[config.mk]
export PLATFORM = asap7
export DESIGN_NAME = tile_layer_mixer_flat
export DESIGN_NICKNAME = d
export VERILOG_FILES = /design/src/rtl/tile_layer_mixer_if.sv /design/src/rtl/tile_layer_mixer.sv /design/src/flat_wrapper.sv
export SDC_FILE = /design/constraint.sdc
export NUM_CORES = 1
export LEC_CHECK = 0
export BUFFER_PORTS_ARGS = -buffer_cell BUFx3_ASAP7_75t_R
export CORE_UTILIZATION = 60
export CORNER = BC
export CTS_BUF_LIST = BUFx4_ASAP7_75t_R
export DETAILED_ROUTE_END_ITERATION = 12
export GPL_TIMING_DRIVEN = 0
export PLACE_DENSITY_LB_ADDON = 0.2
export SLEW_MARGIN = 20
export SYNTH_ARGS = -nofsm -noshare
export SYNTH_HDL_FRONTEND = slang
export SYNTH_SLANG_ARGS = --single-unit
[constraint.sdc]
# times in ps, capacitances in fF
create_clock -name CLK_6M -period 477 [get_ports CLK_6M]
set_clock_uncertainty 10 [all_clocks]
set_input_delay 119.25 -clock CLK_6M [delete_from_list [all_inputs] [get_ports CLK_6M]]
set_output_delay 119.25 -clock CLK_6M [all_outputs]
set_load 5 [all_outputs]
[src/rtl/tile_layer_mixer_if.sv]
// Pixel-side bus of tile_layer_mixer: per-layer planar graphics and attributes
// in, the daisy-chained PRI/CLI/DTI stream in, and the mixed pixel out.
interface tile_layer_mixer_if #(
  parameter int LAYERS = 2,
  parameter int BPP    = 3,
  parameter int CLW    = 8,
  parameter int PRW    = 3
);
  logic                    FLIP;
  logic [LAYERS-1:0]       LOAD;
  logic [LAYERS-1:0]       LAYER_EN;
  logic [LAYERS*BPP*4-1:0] GDI;
  logic [LAYERS*CLW-1:0]   CLI_L;
  logic [LAYERS*PRW-1:0]   PRI_L;
  logic [LAYERS*2-1:0]     FINE;
  logic [PRW-1:0]          PRI;
  logic [CLW-1:0]          CLI;
  logic [BPP-1:0]          DTI;
  logic [PRW-1:0]          PRO;
  logic [CLW-1:0]          CLO;
  logic [BPP-1:0]          DTO;
  logic [LAYERS-1:0]       ACTIVE;

  modport master (
    output FLIP, LOAD, LAYER_EN, GDI, CLI_L, PRI_L, FINE, PRI, CLI, DTI,
    input  PRO, CLO, DTO, ACTIVE
  );

  modport slave (
    input  FLIP, LOAD, LAYER_EN, GDI, CLI_L, PRI_L, FINE, PRI, CLI, DTI,
    output PRO, CLO, DTO, ACTIVE
  );
endinterface

[src/rtl/tile_layer_mixer.sv]
// Multi-layer tile pixel serialiser with per-layer fine-scroll delay and
// priority mixing over the upstream PRI/CLI/DTI chain.
module tile_layer_mixer #(
  parameter int             LAYERS = 2,
  parameter int             BPP    = 3,
  parameter int             CLW    = 8,
  parameter int             PRW    = 3,
  parameter logic [BPP-1:0] TRANSP = {BPP{1'b1}}
) (
  input logic               CLK_6M,
  input logic               RST_N,
  tile_layer_mixer_if.slave bus
);

  typedef struct packed {
    logic [BPP-1:0] dt;
    logic [CLW-1:0] cl;
    logic [PRW-1:0] pr;
  } pix_t;

  localparam pix_t PIX_IDLE = '{dt: TRANSP, cl: '0, pr: '0};

  logic [BPP*4-1:0]  gd_q   [LAYERS];
  logic [CLW-1:0]    cl_q   [LAYERS];
  logic [PRW-1:0]    pr_q   [LAYERS];
  logic [1:0]        idx_q  [LAYERS];
  logic [LAYERS-1:0] active_q;

  pix_t s1    [LAYERS];
  pix_t dly_q [LAYERS][3];
  pix_t tap   [LAYERS];
  pix_t chain_q;
  pix_t mix;
  pix_t out_q;

  // Stage 1: group latch and pixel index per layer.
  // NOTE: all clocked state uses non-blocking assignments so every register
  // samples pre-edge values regardless of statement order.
  always_ff @(posedge CLK_6M or negedge RST_N) begin
    if (!RST_N) begin
      active_q <= '0;
      for (int l = 0; l < LAYERS; l++) begin
        for (int p = 0; p < BPP; p++) gd_q[l][p*4 +: 4] <= {4{TRANSP[p]}};
        cl_q[l]  <= '0;
        pr_q[l]  <= '0;
        idx_q[l] <= 2'd3;
      end
    end else begin
      for (int l = 0; l < LAYERS; l++) begin
        if (bus.LOAD[l]) begin
          gd_q[l]     <= bus.GDI[l*BPP*4 +: BPP*4];
          cl_q[l]     <= bus.CLI_L[l*CLW +: CLW];
          pr_q[l]     <= bus.PRI_L[l*PRW +: PRW];
          idx_q[l]    <= 2'd0;
          active_q[l] <= 1'b1;
        end else if (active_q[l] && idx_q[l] != 2'd3) begin
          idx_q[l] <= idx_q[l] + 2'd1;
        end else if (idx_q[l] == 2'd3) begin
          active_q[l] <= 1'b0;
        end
      end
    end
  end

  // Pixel extraction; FLIP is live so a mid-group change takes effect at once.
  // NOTE: every always_comb output gets a default first so no path can infer a latch.
  always_comb begin
    logic [3:0] nib;
    nib = '0;
    for (int l = 0; l < LAYERS; l++) begin
      s1[l].cl = cl_q[l];
      s1[l].pr = pr_q[l];
      s1[l].dt = TRANSP;
      if (active_q[l]) begin
        for (int p = 0; p < BPP; p++) begin
          nib = gd_q[l][p*4 +: 4];
          s1[l].dt[p] = bus.FLIP ? nib[idx_q[l]] : nib[~idx_q[l]];
        end
      end
    end
  end

  // Fine-scroll delay lines and the upstream chain register.
  // NOTE: the delay lines are reset to transparent so no stale pixel from before
  // a reset can surface on a delayed tap afterwards.
  always_ff @(posedge CLK_6M or negedge RST_N) begin
    if (!RST_N) begin
      chain_q <= PIX_IDLE;
      for (int l = 0; l < LAYERS; l++)
        for (int s = 0; s < 3; s++) dly_q[l][s] <= PIX_IDLE;
    end else begin
      chain_q <= '{dt: bus.DTI, cl: bus.CLI, pr: bus.PRI};
      for (int l = 0; l < LAYERS; l++) begin
        dly_q[l][0] <= s1[l];
        dly_q[l][1] <= dly_q[l][0];
        dly_q[l][2] <= dly_q[l][1];
      end
    end
  end

  always_comb begin
    for (int l = 0; l < LAYERS; l++) begin
      tap[l] = s1[l];
      case (bus.FINE[l*2 +: 2])
        2'd1:    tap[l] = dly_q[l][0];
        2'd2:    tap[l] = dly_q[l][1];
        2'd3:    tap[l] = dly_q[l][2];
        default: tap[l] = s1[l];
      endcase
    end
  end

  // Ascending layer order with >= hands priority ties to the higher index.
  always_comb begin
    mix = chain_q;
    for (int l = 0; l < LAYERS; l++) begin
      if (bus.LAYER_EN[l] && tap[l].dt != TRANSP && tap[l].pr >= mix.pr)
        mix = tap[l];
    end
  end

  always_ff @(posedge CLK_6M or negedge RST_N) begin
    if (!RST_N) out_q <= '0;
    else        out_q <= mix;
  end

  assign bus.PRO    = out_q.pr;
  assign bus.CLO    = out_q.cl;
  assign bus.DTO    = out_q.dt;
  assign bus.ACTIVE = active_q;

endmodule

[src/flat_wrapper.sv]
// flat-port wrapper written by rule: the top's interface ports become plain ports
module tile_layer_mixer_flat 
#(
  parameter int             LAYERS = 2,
  parameter int             BPP    = 3,
  parameter int             CLW    = 8,
  parameter int             PRW    = 3,
  parameter logic [BPP-1:0] TRANSP = {BPP{1'b1}}
)
  (CLK_6M, RST_N, bus_FLIP, bus_LOAD, bus_LAYER_EN, bus_GDI, bus_CLI_L, bus_PRI_L, bus_FINE, bus_PRI, bus_CLI, bus_DTI, bus_PRO, bus_CLO, bus_DTO, bus_ACTIVE);
  tile_layer_mixer_if #(.LAYERS(LAYERS), .BPP(BPP), .CLW(CLW), .PRW(PRW)) bus_i ();
  input logic CLK_6M;
  input logic RST_N;
  input wire logic [$bits(bus_i.FLIP)-1:0] bus_FLIP;
  input wire logic [$bits(bus_i.LOAD)-1:0] bus_LOAD;
  input wire logic [$bits(bus_i.LAYER_EN)-1:0] bus_LAYER_EN;
  input wire logic [$bits(bus_i.GDI)-1:0] bus_GDI;
  input wire logic [$bits(bus_i.CLI_L)-1:0] bus_CLI_L;
  input wire logic [$bits(bus_i.PRI_L)-1:0] bus_PRI_L;
  input wire logic [$bits(bus_i.FINE)-1:0] bus_FINE;
  input wire logic [$bits(bus_i.PRI)-1:0] bus_PRI;
  input wire logic [$bits(bus_i.CLI)-1:0] bus_CLI;
  input wire logic [$bits(bus_i.DTI)-1:0] bus_DTI;
  output wire logic [$bits(bus_i.PRO)-1:0] bus_PRO;
  output wire logic [$bits(bus_i.CLO)-1:0] bus_CLO;
  output wire logic [$bits(bus_i.DTO)-1:0] bus_DTO;
  output wire logic [$bits(bus_i.ACTIVE)-1:0] bus_ACTIVE;
  assign bus_i.FLIP = bus_FLIP;
  assign bus_i.LOAD = bus_LOAD;
  assign bus_i.LAYER_EN = bus_LAYER_EN;
  assign bus_i.GDI = bus_GDI;
  assign bus_i.CLI_L = bus_CLI_L;
  assign bus_i.PRI_L = bus_PRI_L;
  assign bus_i.FINE = bus_FINE;
  assign bus_i.PRI = bus_PRI;
  assign bus_i.CLI = bus_CLI;
  assign bus_i.DTI = bus_DTI;
  assign bus_PRO = bus_i.PRO;
  assign bus_CLO = bus_i.CLO;
  assign bus_DTO = bus_i.DTO;
  assign bus_ACTIVE = bus_i.ACTIVE;
  tile_layer_mixer #(.LAYERS(LAYERS), .BPP(BPP), .CLW(CLW), .PRW(PRW), .TRANSP(TRANSP)) u_core (.CLK_6M(CLK_6M), .RST_N(RST_N), .bus(bus_i));
endmodule
==> results.txt, run 1 <==
----------------------------------------------------
[CTS]
  Clock root buffer master ... BUFx4_ASAP7_75t_R
  Number of sinks on the clock net ... ~160
  H-Tree Depth ... 4
  Post-CTS Hold Fix Bufs ... 0
  Count of buffers added by post-CTS timing repair for setup ... 0
  TritonCTS Buffers ... 17
  Clock Latency Late Sink ... roughly 60 ps
  Clock slew at the register clock pins of the worst setup and hold paths ... 24 ps
  Number of gates resized after CTS ... 0
  Clock Tree Buf Depth ... 2
  Clock tree from TritonCTS ... done

[Run]
  # Max-Cap Violations ... 0

[Drt]
  M4 routed WL ... about 250 um
  Router iterations before antenna repair ... 4
  M3 WL post-DR ... ~1000 um
  Routed wire length per instance ... between 1.5 and 2 um
  DRC violations left ... 0
  Vias per std cell ... between 6 and 7
  First-iteration detailed-routing DRC count ... between 150 and 200
  Number of nets with antenna violations after routing ... 0
  Routed wire length ... ~2000 um
  Routed M2 length ... 702 um
  Routed vias ... between 7000 and 8000

[Critical path]
  Critical Path End Type ... register
  Startpoint-to-endpoint class of the critical path ... in2reg
  CP max FO ... 9
  Required time of the critical path ... slightly above 500 ps
  Launching element type of the critical path ... input port
  Data arrival time of the critical path ... ~410 ps

[Pwr]
  Power Density ... 8900 nW/um2
  Leakage ... between 60 and 70 nW
  Total Power Consumption ... ~1.2 mW
  Worst-case vdd ir drop ... around 2.9 mV

[Logic synthesis]
  Most area-hungry cell type in the Yosys netlist ... DFFASRHQNx1_ASAP7_75t_R
  Seq cells post-synth ... between 150 and 200
  Post-synthesis share of cell area spent on full adders, half adders and majority gates ... 0%
  Largest cells by area after synthesis ... DFFASRHQNx1_ASAP7_75t_R (55%), NAND2x1_ASAP7_75t_R (6.7%), AO21x1_ASAP7_75t_R (6.6%), OA211x2_ASAP7_75t_R (5.9%), INVx1_ASAP7_75t_R (4.9%)
  Number of instances in the synthesized netlist ... about 750
  Area fraction in compound gates after synthesis ... 21.6%
  Ys Warns ... 1
  Sequential cell area fraction in the yosys report ... between 50% and 60%
  Share of the synthesized area in the top cell type ... a little under three fifths
  Number of distinct library cells after synthesis ... 30
  Xor and xnor fraction of the mapped netlist area ... 0%
  Main combinational cell family by area after synthesis ... compound AO/OA/AOI/OAI gates
  Simple logic cell fraction of the synthesized area ... between 15 and 20%
  Cell area after synthesis ... about 110 um2
  Mapped Avg Cell Area ... 0.150 um2

[Global route]
  Total global routing overflow ... 0
  Wire length of the first global-routing pass ... ~3300 um
  Vias in the first global route ... between 6000 and 7000
  Total global-route track usage ... between 10% and 20%
  Pin count of the biggest net entering global routing ... 70

[STA]
  Number of max-slew violations in the final report ... 0
  Worst-case headroom to the max-slew limit ... ~58%
  Maximum clock frequency ... 2680 MHz
  Hold violation total from the final report ... 0
  Unrepaired setup endpoints after global routing ... false
  Setup TNS Final ... 0 ps
  Minimum clock period after layout ... about 370 ps
  Actual slew at the worst max-slew pin ... between 100 and 150 ps
  Final period utilization ... between 70% and 80%
  Setup-violating endpoint count in the final report ... 0

[Floorplan]
  Starting density of the core ... 61.0%
  Std cell rows ... 50
  Die Y ... between 15 and 20 um
  Horizontal die dimension ... roughly 16 um
  Placeable Area ... about 180 um2
  Number of top-level design ports ... 87
  Die area ... ~250 um2

[Cells and area]
  Nets ... between 1000 and 1500
  Number of fill cells in the layout ... 933
  Most used cells in the layout excluding fill and tap cells ... DFFASRHQNx1_ASAP7_75t_R (164), TIEHIx1_ASAP7_75t_R (164), INVx1_ASAP7_75t_R (125)
  Area growth from synthesis to layout ... 21.1%
  Share of final-layout standard cells stronger than drive strength 1 ... about a third
  Ant. Diodes ... 0

[Place]
  Number of input and output port buffers inserted ... 85
  Final weighted congestion in routability-driven placement ... 0.560
  Post-detail-place hpwl ... 1520 um

[Status]
  Result of the run ... complete, no violations

[Hold path]
  Class of the worst hold path ... reg2reg

----------------------------------------------------
-- registers in the layout, summed over array words and instances (netlist names) --
register and flops:
u_core.bus.ACTIVE 2, u_core.bus.DTO 3, u_core.idx_q 4, u_core.gd_q 24, u_core.dly_q 84, u_core.bus.CLO 8
u_core.chain_q 14, u_core.bus.PRO 3, u_core.cl_q 16, u_core.pr_q 6
-- power by group --
group | switching [mW] | leakage (nW) | internal [mW]
logic | 0.177 | 39.6 | 0.160
clock network | 0.230 | 2.84 | 0.119
registers | 0.0321 | 19.2 | 0.494
-- per-stage QoR --
stage               area, um2  utilization (%)  setup WS, ps  hold slack, ps  instances
finish                    136             73.8           104            19.5       1131
global route              136             73.8          99.8            19.6       1131
CTS                       136             73.8           108            19.1       1131
detailed placement        131             70.8          50.2            22.9       1099
global placement          130             70.4          50.7            22.3       1097
floorplan                 120                -          73.1            22.1        912
-- worst max-delay path, stage by stage --
cell and delay [ps]:
BUFx3_ASAP7_75t_R 14, INVx1_ASAP7_75t_R 15, OA211x2_ASAP7_75t_R 35, OA33x2_ASAP7_75t_R 29, AO221x1_ASAP7_75t_R 21, OA211x2_ASAP7_75t_R 31, OA211x2_ASAP7_75t_R 30, AO21x1_ASAP7_75t_R 18
BUFx6f_ASAP7_75t_R 15, AOI211x1_ASAP7_75t_R 31, OA211x2_ASAP7_75t_R 30, OR3x1_ASAP7_75t_R 12
-- cell type report --
type                    count  area, um2  share of cell area, %
multi-input cells         420       41.4                   30.4
well taps                 100       2.92                   2.14
plain buffers              39       3.38                   2.48
repair buffers             87       8.11                   5.95
clock buffers              17       1.74                   1.27
clock inverters            15       3.88                   2.85
flip-flops and latches    164       62.2                   45.6
inverters                 125       5.47                   4.01
tie cells                 164       7.17                   5.27
-- worst paths after layout --
path	start	endpoint	slack [ps]	cells past startpoint
min	u_core.dly_q[74]	u_core.dly_q[60]	20	1
min reg2reg	u_core.dly_q[74]	u_core.dly_q[60]	20	1
max reg2reg	u_core.idx_q[2]	u_core.bus.CLO[1]	129	12
max	bus_FINE[0]	u_core.bus.DTO[0]	104	12
max in group asynchronous	RST_N	u_core.idx_q[2]	289	2
min in group asynchronous	RST_N	u_core.dly_q[6]	52	1
-- cell usage after synthesis --
library cell / count
AO21x1_ASAP7_75t_R: 85
OR2x2_ASAP7_75t_R: 12
OR3x1_ASAP7_75t_R: 7
OAI21x1_ASAP7_75t_R: 4
DFFASRHQNx1_ASAP7_75t_R: 164
BUFx2_ASAP7_75t_R: 30
OR3x2_ASAP7_75t_R: 7
OAI22x1_ASAP7_75t_R: 1
OA21x2_ASAP7_75t_R: 50
AO32x1_ASAP7_75t_R: 2
NOR2x1_ASAP7_75t_R: 21
BUFx3_ASAP7_75t_R: 4
AND4x1_ASAP7_75t_R: 11
BUFx6f_ASAP7_75t_R: 4
OA33x2_ASAP7_75t_R: 1
AOI21x1_ASAP7_75t_R: 7
AOI22x1_ASAP7_75t_R: 1
OA211x2_ASAP7_75t_R: 57
AOI211x1_ASAP7_75t_R: 4
NAND2x1_ASAP7_75t_R: 86
OR4x1_ASAP7_75t_R: 1
AOI221x1_ASAP7_75t_R: 1
AND2x2_ASAP7_75t_R: 45
AO221x1_ASAP7_75t_R: 5
AO22x1_ASAP7_75t_R: 10
TIEHIx1_ASAP7_75t_R: 1
NAND3x1_ASAP7_75t_R: 1
INVx1_ASAP7_75t_R: 125
AO211x2_ASAP7_75t_R: 1
BUFx12f_ASAP7_75t_R: 1
-- layer usage --
layer	part of all wire, %	vias to the layer above	global-route usage [%]
M6	0	0	0
M1	-	2828	-
M2	35	4112	24.3
M3	50	500	20.5
M7	0	-	0
M4	13	63	3.13
M5	3.2	0	3.22
-- cells by family after synthesis --
kind of cell | Yosys count
buf+inv | 164
flops | 164
simple gates | 191
compound gates | 229
other cells | 1
No activity file was read; power rests on OpenSTA's default activity.
==> inputs of run 2 (changes only) <==
==> constraint.sdc (replaced) <==
# times in ps, capacitances in fF
create_clock -name CLK_6M -period 350 [get_ports CLK_6M]
set_clock_uncertainty 10 [all_clocks]
set_input_delay 87.5 -clock CLK_6M [delete_from_list [all_inputs] [get_ports CLK_6M]]
set_output_delay 87.5 -clock CLK_6M [all_outputs]
set_load 5 [all_outputs]
==> run 2 against run 1 <==
Against the previous run:
- sequential cell count unchanged
- register-to-register slack lost 120 ps
- global-route usage fell by 0.21 points
- first-iteration DRC count is 43% higher
- via count is 1.9% lower
- design area fell by 1.6%
- clock power up 13%
- combinational power is 38% higher
- clock-buffer cell count is the same
- worst hold slack worse by 2.6 ps
- largest power group unchanged
==> results.txt, run 2 (same netlist as run 1, synthesis figures left out) <==
----------------------------------------------------
[Cells and area]
  Number of fill cells in the layout ... between 900 and 1000
  Sequential cell area in the final layout ... between 60 and 70 um2
  Share of final-layout standard cells stronger than drive strength 1 ... 32.3%
  Largest registers ... u_core.dly_q: 84 flops, u_core.gd_q: 24 flops, u_core.cl_q: 16 flops
  Finished layout cell area ... 134 um2
  Max reg flops ... 84
  Ant. Diodes ... 0
  Area growth from synthesis to layout ... 19.3%
  Nets ... ~1100
  Combined area of the multi-input logic cells ... between 40 and 50 um2
  Filler-free cell count of the finished design ... 1133
  Register name with the most flops ... u_core.dly_q
  Most used cells in the layout excluding fill and tap cells ... DFFASRHQNx1_ASAP7_75t_R (164), TIEHIx1_ASAP7_75t_R (164), INVx1_ASAP7_75t_R (125)

[STA]
  Maximum clock frequency ... between 2000 and 3000 MHz
  Number of max-slew violations in the final report ... 0
  Hold Worst Slack ... 17.0 ps
  Minimum clock period after layout ... 344 ps
  Final period utilization ... 98.4%
  Actual slew at the worst max-slew pin ... 114 ps
  Unrepaired setup endpoints after global routing ... false
  Setup TNS Final ... 0 ps
  Hold violation total from the final report ... 0
  Worst-case headroom to the max-slew limit ... between 60% and 70%
  Setup-violating endpoint count in the final report ... 0

[Drt]
  Routed wire length ... 1980 um
  Router iterations before antenna repair ... 4
  DRC violations left ... 0
  Routed wire length per instance ... about 1.7 um
  Number of nets with antenna violations after routing ... 0
  Routed vias ... approximately 7400
  First-iteration detailed-routing DRC count ... 238
  Vias per std cell ... ~6.5

[Pwr]
  Internal power component ... approximately 1.0 mW
  Share of power burned in the clock network ... 25.1%
  Worst-case vdd ir drop ... about 3.7 mV
  Part of the total power dissipated in combinational logic ... approximately 29%
  Total Power Consumption ... roughly 1.6 mW
  Power Density ... between 10000 and 15000 nW/um2
  Leakage ... 61.3 nW
  Relative contribution of sequential cells to total power ... ~46%
  Switching power total ... about 0.54 mW
  Switching Fraction ... around 34%

[CTS]
  Clock slew at the register clock pins of the worst setup and hold paths ... roughly 22 ps
  Clock tree from TritonCTS ... done
  Clock Tree Buf Depth ... 2
  H-Tree Depth ... 4
  TritonCTS Buffers ... 17
  Number of sinks on the clock net ... between 150 and 200
  Clock root buffer master ... BUFx4_ASAP7_75t_R
  Clock Latency Late Sink ... ~57 ps

[Critical path]
  Critical Path End Type ... register
  Critical Path Max Stage Delay ... about 50 ps
  Data arrival time of the critical path ... around 380 ps
  Startpoint-to-endpoint class of the critical path ... reg2reg
  Cell-by-cell listing of the critical path ... BUFx2 > NAND2x1 > OA211x2 > OA21x2 > OR4x1 > AND2x2 > NAND3x1 > AND4x1 > AND2x2 > BUFx2 > AO22x1 > OR3x2
  Launching element type of the critical path ... register
  Slowest-stage cell, CP ... DFFASRHQNx1_ASAP7_75t_R
  Required time of the critical path ... approximately 380 ps
  CP max FO ... 10

[Status]
  Result of the run ... complete, no violations

[Place]
  Post-place instance area ... roughly 130 um2
  Final weighted congestion in routability-driven placement ... between 0.5 and 0.6
  Number of input and output port buffers inserted ... 85
  Post-detail-place hpwl ... 1500 um
  Number of instances in the placed design ... approximately 1100

[Global route]
  Vias in the first global route ... approximately 6800
  Total global routing overflow ... 0
  Pin count of the biggest net entering global routing ... 69
  Total global-route track usage ... 10.2%
  Wire length of the first global-routing pass ... approximately 3200 um

[Hold path]
  Class of the worst hold path ... in2reg

[Floorplan]
  Std cell rows ... 50
  Die area ... 246 um2
  Die Y ... about 16 um
  Horizontal die dimension ... around 16 um
  Placeable Area ... between 150 and 200 um2
  Starting density of the core ... about 61%
  Number of top-level design ports ... 87

[Run]
  # Max-Cap Violations ... 0

----------------------------------------------------
-- run 2: cell count changes in the layout (fill, tap and decap cells not counted) --
cell / before / now
INVx4_ASAP7_75t_R: 0 / 3
CKINVDCx8_ASAP7_75t_R: 1 / 0
BUFx3_ASAP7_75t_R: 88 / 92
AO22x1_ASAP7_75t_R: 10 / 9
AO22x2_ASAP7_75t_R: 0 / 1
BUFx6f_ASAP7_75t_R: 4 / 3
BUFx12f_ASAP7_75t_R: 1 / 2
CKINVDCx6p67_ASAP7_75t_R: 6 / 0
CKINVDCx5p33_ASAP7_75t_R: 2 / 1
CKINVDCx10_ASAP7_75t_R: 1 / 0
INVx2_ASAP7_75t_R: 1 / 5
-- run 2: cell type report --
type	count	area share, %
inverters	125	4.08
multi-input cells	420	30.9
tie cells	164	5.35
repair buffers	91	6.31
clock buffers	17	1.29
flip-flops and latches	164	46.4
plain buffers	39	2.61
clock inverters	13	0.957
well taps	100	2.17
-- run 2: path summary, 6_finish.rpt --
check / startpoint / end / cells after the start / slack, ps
worst min register to register: u_core.dly_q[68] / u_core.dly_q[54] / 1 / 19
min in group asynchronous: RST_N / u_core.dly_q[6] / 1 / 23
worst max register to register: u_core.idx_q[1] / u_core.bus.CLO[4] / 12 / 6
worst min-delay path: bus_CLI[1] / u_core.chain_q[4] / 1 / 17
worst max-delay path: u_core.idx_q[1] / u_core.bus.CLO[4] / 12 / 6
max in group asynchronous: RST_N / u_core.gd_q[8] / 2 / 204
-- run 2: layer usage --
layer | GRT usage, % | routed length (um) | vias to the layer above
M7 | 0 | 0 | -
M6 | 0 | 0 | 0
M5 | 2.83 | 59 | 0
M4 | 3.51 | 241 | 55
M3 | 20.0 | 977 | 479
M2 | 23.8 | 698 | 3996
M1 | - | - | 2834
-- run 2: metrics by stage --
step | worst slack (ps) | utilization, %
after floorplan | -19.3 | -
after global placement | -45.7 | 70.5
after detailed placement | -47.0 | 70.9
after CTS | 8.07 | 72.6
after global routing | 1.75 | 72.7
final | 5.57 | 72.7
-- run 2: critical path: cells and delay by family (launching register included) --
| family | cells | cell delay (ps) |
|---|---|---|
| AO/OA/AOI/OAI | 3 | 64 |
| buffers and inverters | 2 | 52 |
| flip-flops | 1 | 50 |
| AND/OR/NAND/NOR | 7 | 148 |
-- run 2: what timing repair did --
action	in CTS	in global routing
endpoints found under the setup margin	6	10
setup buffers	2	2
resized for setup	0	1
hold buffers	0	0
pin swaps	0	1
-- run 2: power groups by stage --
stage / Clock, mW / Sequential (mW) / Combinational, mW
floorplan: 0 / 0.729 / 0.354
global placement: 0 / 0.737 / 0.449
detailed placement: 0 / 0.735 / 0.457
CTS: 0.397 / 0.718 / 0.460
global route: 0.417 / 0.722 / 0.485
finish: 0.395 / 0.718 / 0.464
==> inputs of run 3 (changes only) <==
--- a/config.mk
+++ b/config.mk
@@ -6,9 +6,8 @@
 export NUM_CORES = 1
 export LEC_CHECK = 0
 export BUFFER_PORTS_ARGS = -buffer_cell BUFx3_ASAP7_75t_R
-export CORE_UTILIZATION = 60
+export CORE_UTILIZATION = 59
 export CORNER = BC
-export CTS_BUF_LIST = BUFx4_ASAP7_75t_R
 export DETAILED_ROUTE_END_ITERATION = 12
 export GPL_TIMING_DRIVEN = 0
 export PLACE_DENSITY_LB_ADDON = 0.2
==> run 3 against run 2 <==
Against the previous run:
- core utilization is 1.6 points higher
- worst hold slack worse by 6.3 ps
- die area is 1.5% higher
- first-iteration DRC count is 4.2% higher
- register-to-register slack better by 2 ps
- global-route usage is 0.077 points higher
- critical endpoint is now u_core.bus.CLO[5]
==> results.txt, run 3 (same netlist as run 1, synthesis figures left out) <==
----------------------------------------------------
[STA]
  Maximum clock frequency ... between 2000 and 3000 MHz
  Actual slew at the worst max-slew pin ... 106 ps
  Minimum clock period after layout ... ~340 ps
  Number of max-slew violations in the final report ... 0
  Final period utilization ... a little over nine tenths
  Setup-violating endpoint count in the final report ... 0
  Hold violation total from the final report ... 0
  Worst-case headroom to the max-slew limit ... about two thirds
  Unrepaired setup endpoints after global routing ... false

[Cells and area]
  Nets ... between 1000 and 1500
  Register name with the most flops ... u_core.dly_q
  Area growth from synthesis to layout ... 22.9%
  Share of final-layout standard cells stronger than drive strength 1 ... between 30% and 40%
  Max reg flops ... between 80 and 90
  Filler-free cell count of the finished design ... 1134
  Most used cells in the layout excluding fill and tap cells ... DFFASRHQNx1_ASAP7_75t_R (164), TIEHIx1_ASAP7_75t_R (164), INVx1_ASAP7_75t_R (125)
  Finished layout cell area ... approximately 140 um2
  Largest registers ... u_core.dly_q: 84 flops, u_core.gd_q: 24 flops, u_core.cl_q: 16 flops
  Ant. Diodes ... 0
  Number of fill cells in the layout ... around 920

[Hold path]
  Class of the worst hold path ... in2reg
  Startpoint of the lowest-slack hold path ... bus_CLI[6]
  Hold Path Stages ... 1

[Critical path]
  CP max FO ... 10
  Critical register-to-register path startpoint ... u_core.idx_q[1]
  Number of cell instances on the worst register-to-register path ... 12
  Critical Path End Type ... register
  Required time of the critical path ... just under 400 ps
  Critical path origin ... u_core.idx_q[1]
  Startpoint-to-endpoint class of the critical path ... reg2reg
  Data arrival time of the critical path ... between 300 and 400 ps
  Launching element type of the critical path ... register

[Global route]
  Vias in the first global route ... slightly below 7000
  Wire length of the first global-routing pass ... around 3300 um
  Total global routing overflow ... 0
  Pin count of the biggest net entering global routing ... between 40 and 50
  Total global-route track usage ... 10.2%

[CTS]
  Clock root buffer master ... BUFx4_ASAP7_75t_R
  Clock slew at the register clock pins of the worst setup and hold paths ... approximately 15 ps
  H-Tree Depth ... 4
  Clock tree from TritonCTS ... done
  Number of sinks on the clock net ... 164
  Clock Latency Late Sink ... 64 ps
  Clock Tree Buf Depth ... 2
  TritonCTS Buffers ... 17

[Drt]
  Routed wire length per instance ... around 1.8 um
  Number of nets with antenna violations after routing ... 0
  Routed wire length ... between 1500 and 2000 um
  Router iterations before antenna repair ... 4
  Vias per std cell ... 6.56
  First-iteration detailed-routing DRC count ... about 250
  Routed vias ... 7442
  DRC violations left ... 0

[Floorplan]
  Horizontal die dimension ... ~16 um
  Die Y ... between 15 and 20 um
  Placeable Area ... 186 um2
  Number of top-level design ports ... 87
  Die area ... 250 um2
  Std cell rows ... 50
  Starting density of the core ... about three fifths

[Pwr]
  Worst-case vdd ir drop ... 4.95 mV
  Power Density ... 13200 nW/um2
  Internal power component ... 1.22 mW
  Part of the total power dissipated in combinational logic ... between 20 and 30%
  Relative contribution of sequential cells to total power ... about two fifths
  Switching power total ... between 0.6 and 0.7 mW
  Switching Fraction ... 33.1%
  Share of power burned in the clock network ... a little over a third
  Leakage ... about 64 nW

[Place]
  Post-place instance area ... 131 um2
  Number of instances in the placed design ... 1100
  Post-detail-place hpwl ... 1500 um
  Final weighted congestion in routability-driven placement ... 0.574
  Number of input and output port buffers inserted ... 85

[Run]
  # Max-Cap Violations ... 0

[Status]
  Result of the run ... complete, no violations

----------------------------------------------------
==> run 3: cell count changes in the layout (fill, tap and decap cells not counted), sizes merged <==
cell,previous run,this run
CKINVDC,1,8
INV,137,131
==> run 3: area by class of cell <==
class | count | area, um2 | share of cell area, %
Inverter | 125 | 5.47 | 3.96
Timing Repair Buffer | 90 | 8.66 | 6.27
Multi-Input combinational cell | 420 | 41.4 | 30.0
Clock inverter | 14 | 3.27 | 2.36
Tie cell | 164 | 7.17 | 5.19
Buffer | 39 | 3.51 | 2.54
Tap cell | 100 | 2.92 | 2.11
Clock buffer | 18 | 3.60 | 2.61
Sequential cell | 164 | 62.2 | 45.0
==> run 3: per-layer routing <==
metal	global-route usage [%]	wire, um	vias to the layer above
M1	-	-	2834
M2	24.4	713	4060
M3	20.2	971	493
M4	3.07	242	55
M5	2.84	60	0
M6	0	0	0
M7	0	0	-
==> run 3: final timing paths <==
check | to | slack (ps)
max in group asynchronous | u_core.gd_q[20] | 192
worst max-delay path | u_core.bus.CLO[5] | 8
worst min register to register | u_core.dly_q[57] | 20
worst min-delay path | u_core.chain_q[9] | 11
min in group asynchronous | u_core.dly_q[20] | 19
worst max register to register | u_core.bus.CLO[5] | 8
==> run 3: timing repair <==
item | in CTS | in global routing
pin swaps | 0 | 1
setup endpoints to repair | 7 | 7
hold buffers | 0 | 0
setup buffers | 1 | 1
hold endpoints to repair | 0 | 0
gates resized for setup | 0 | 2
==> run 3: power groups by stage <==
stage	clock network, mW	registers (mW)	logic [mW]
3_5_place_dp	0	0.734	0.459
3_3_place_gp	0	0.737	0.450
6_report	0.644	0.721	0.465
5_1_grt	0.670	0.725	0.486
4_1_cts	0.649	0.722	0.462
2_1_floorplan	0	0.729	0.354
==> run 3: critical path: stages, from the launching register on <==
cell,delay (ps)
DFFASRHQNx1_ASAP7_75t_R,49
BUFx2_ASAP7_75t_R,29
NAND2x1_ASAP7_75t_R,8
OA211x2_ASAP7_75t_R,26
OA21x2_ASAP7_75t_R,18
OR4x1_ASAP7_75t_R,31
AND2x2_ASAP7_75t_R,21
NAND3x1_ASAP7_75t_R,13
AND4x1_ASAP7_75t_R,41
AND2x2_ASAP7_75t_R,21
BUFx2_ASAP7_75t_R,23
AO22x1_ASAP7_75t_R,20
OR3x2_ASAP7_75t_R,13
==> run 3: stage by stage <==
| step | setup WS (ps) | power, mW | hold WS [ps] | util [%] | setup TNS, ps |
|---|---|---|---|---|---|
| floorplan | -19.3 | 1.08 | 22.1 | - | -191 |
| global placement | -48.7 | 1.19 | 22.2 | 70.0 | -529 |
| detailed placement | -48.3 | 1.19 | 22.7 | 70.5 | -527 |
| CTS | 8.14 | 1.83 | 9.04 | 74.3 | 0 |
| global route | 2.20 | 1.88 | 6.89 | 74.3 | 0 |
| finish | 7.67 | 1.83 | 10.7 | 74.3 | 0 |
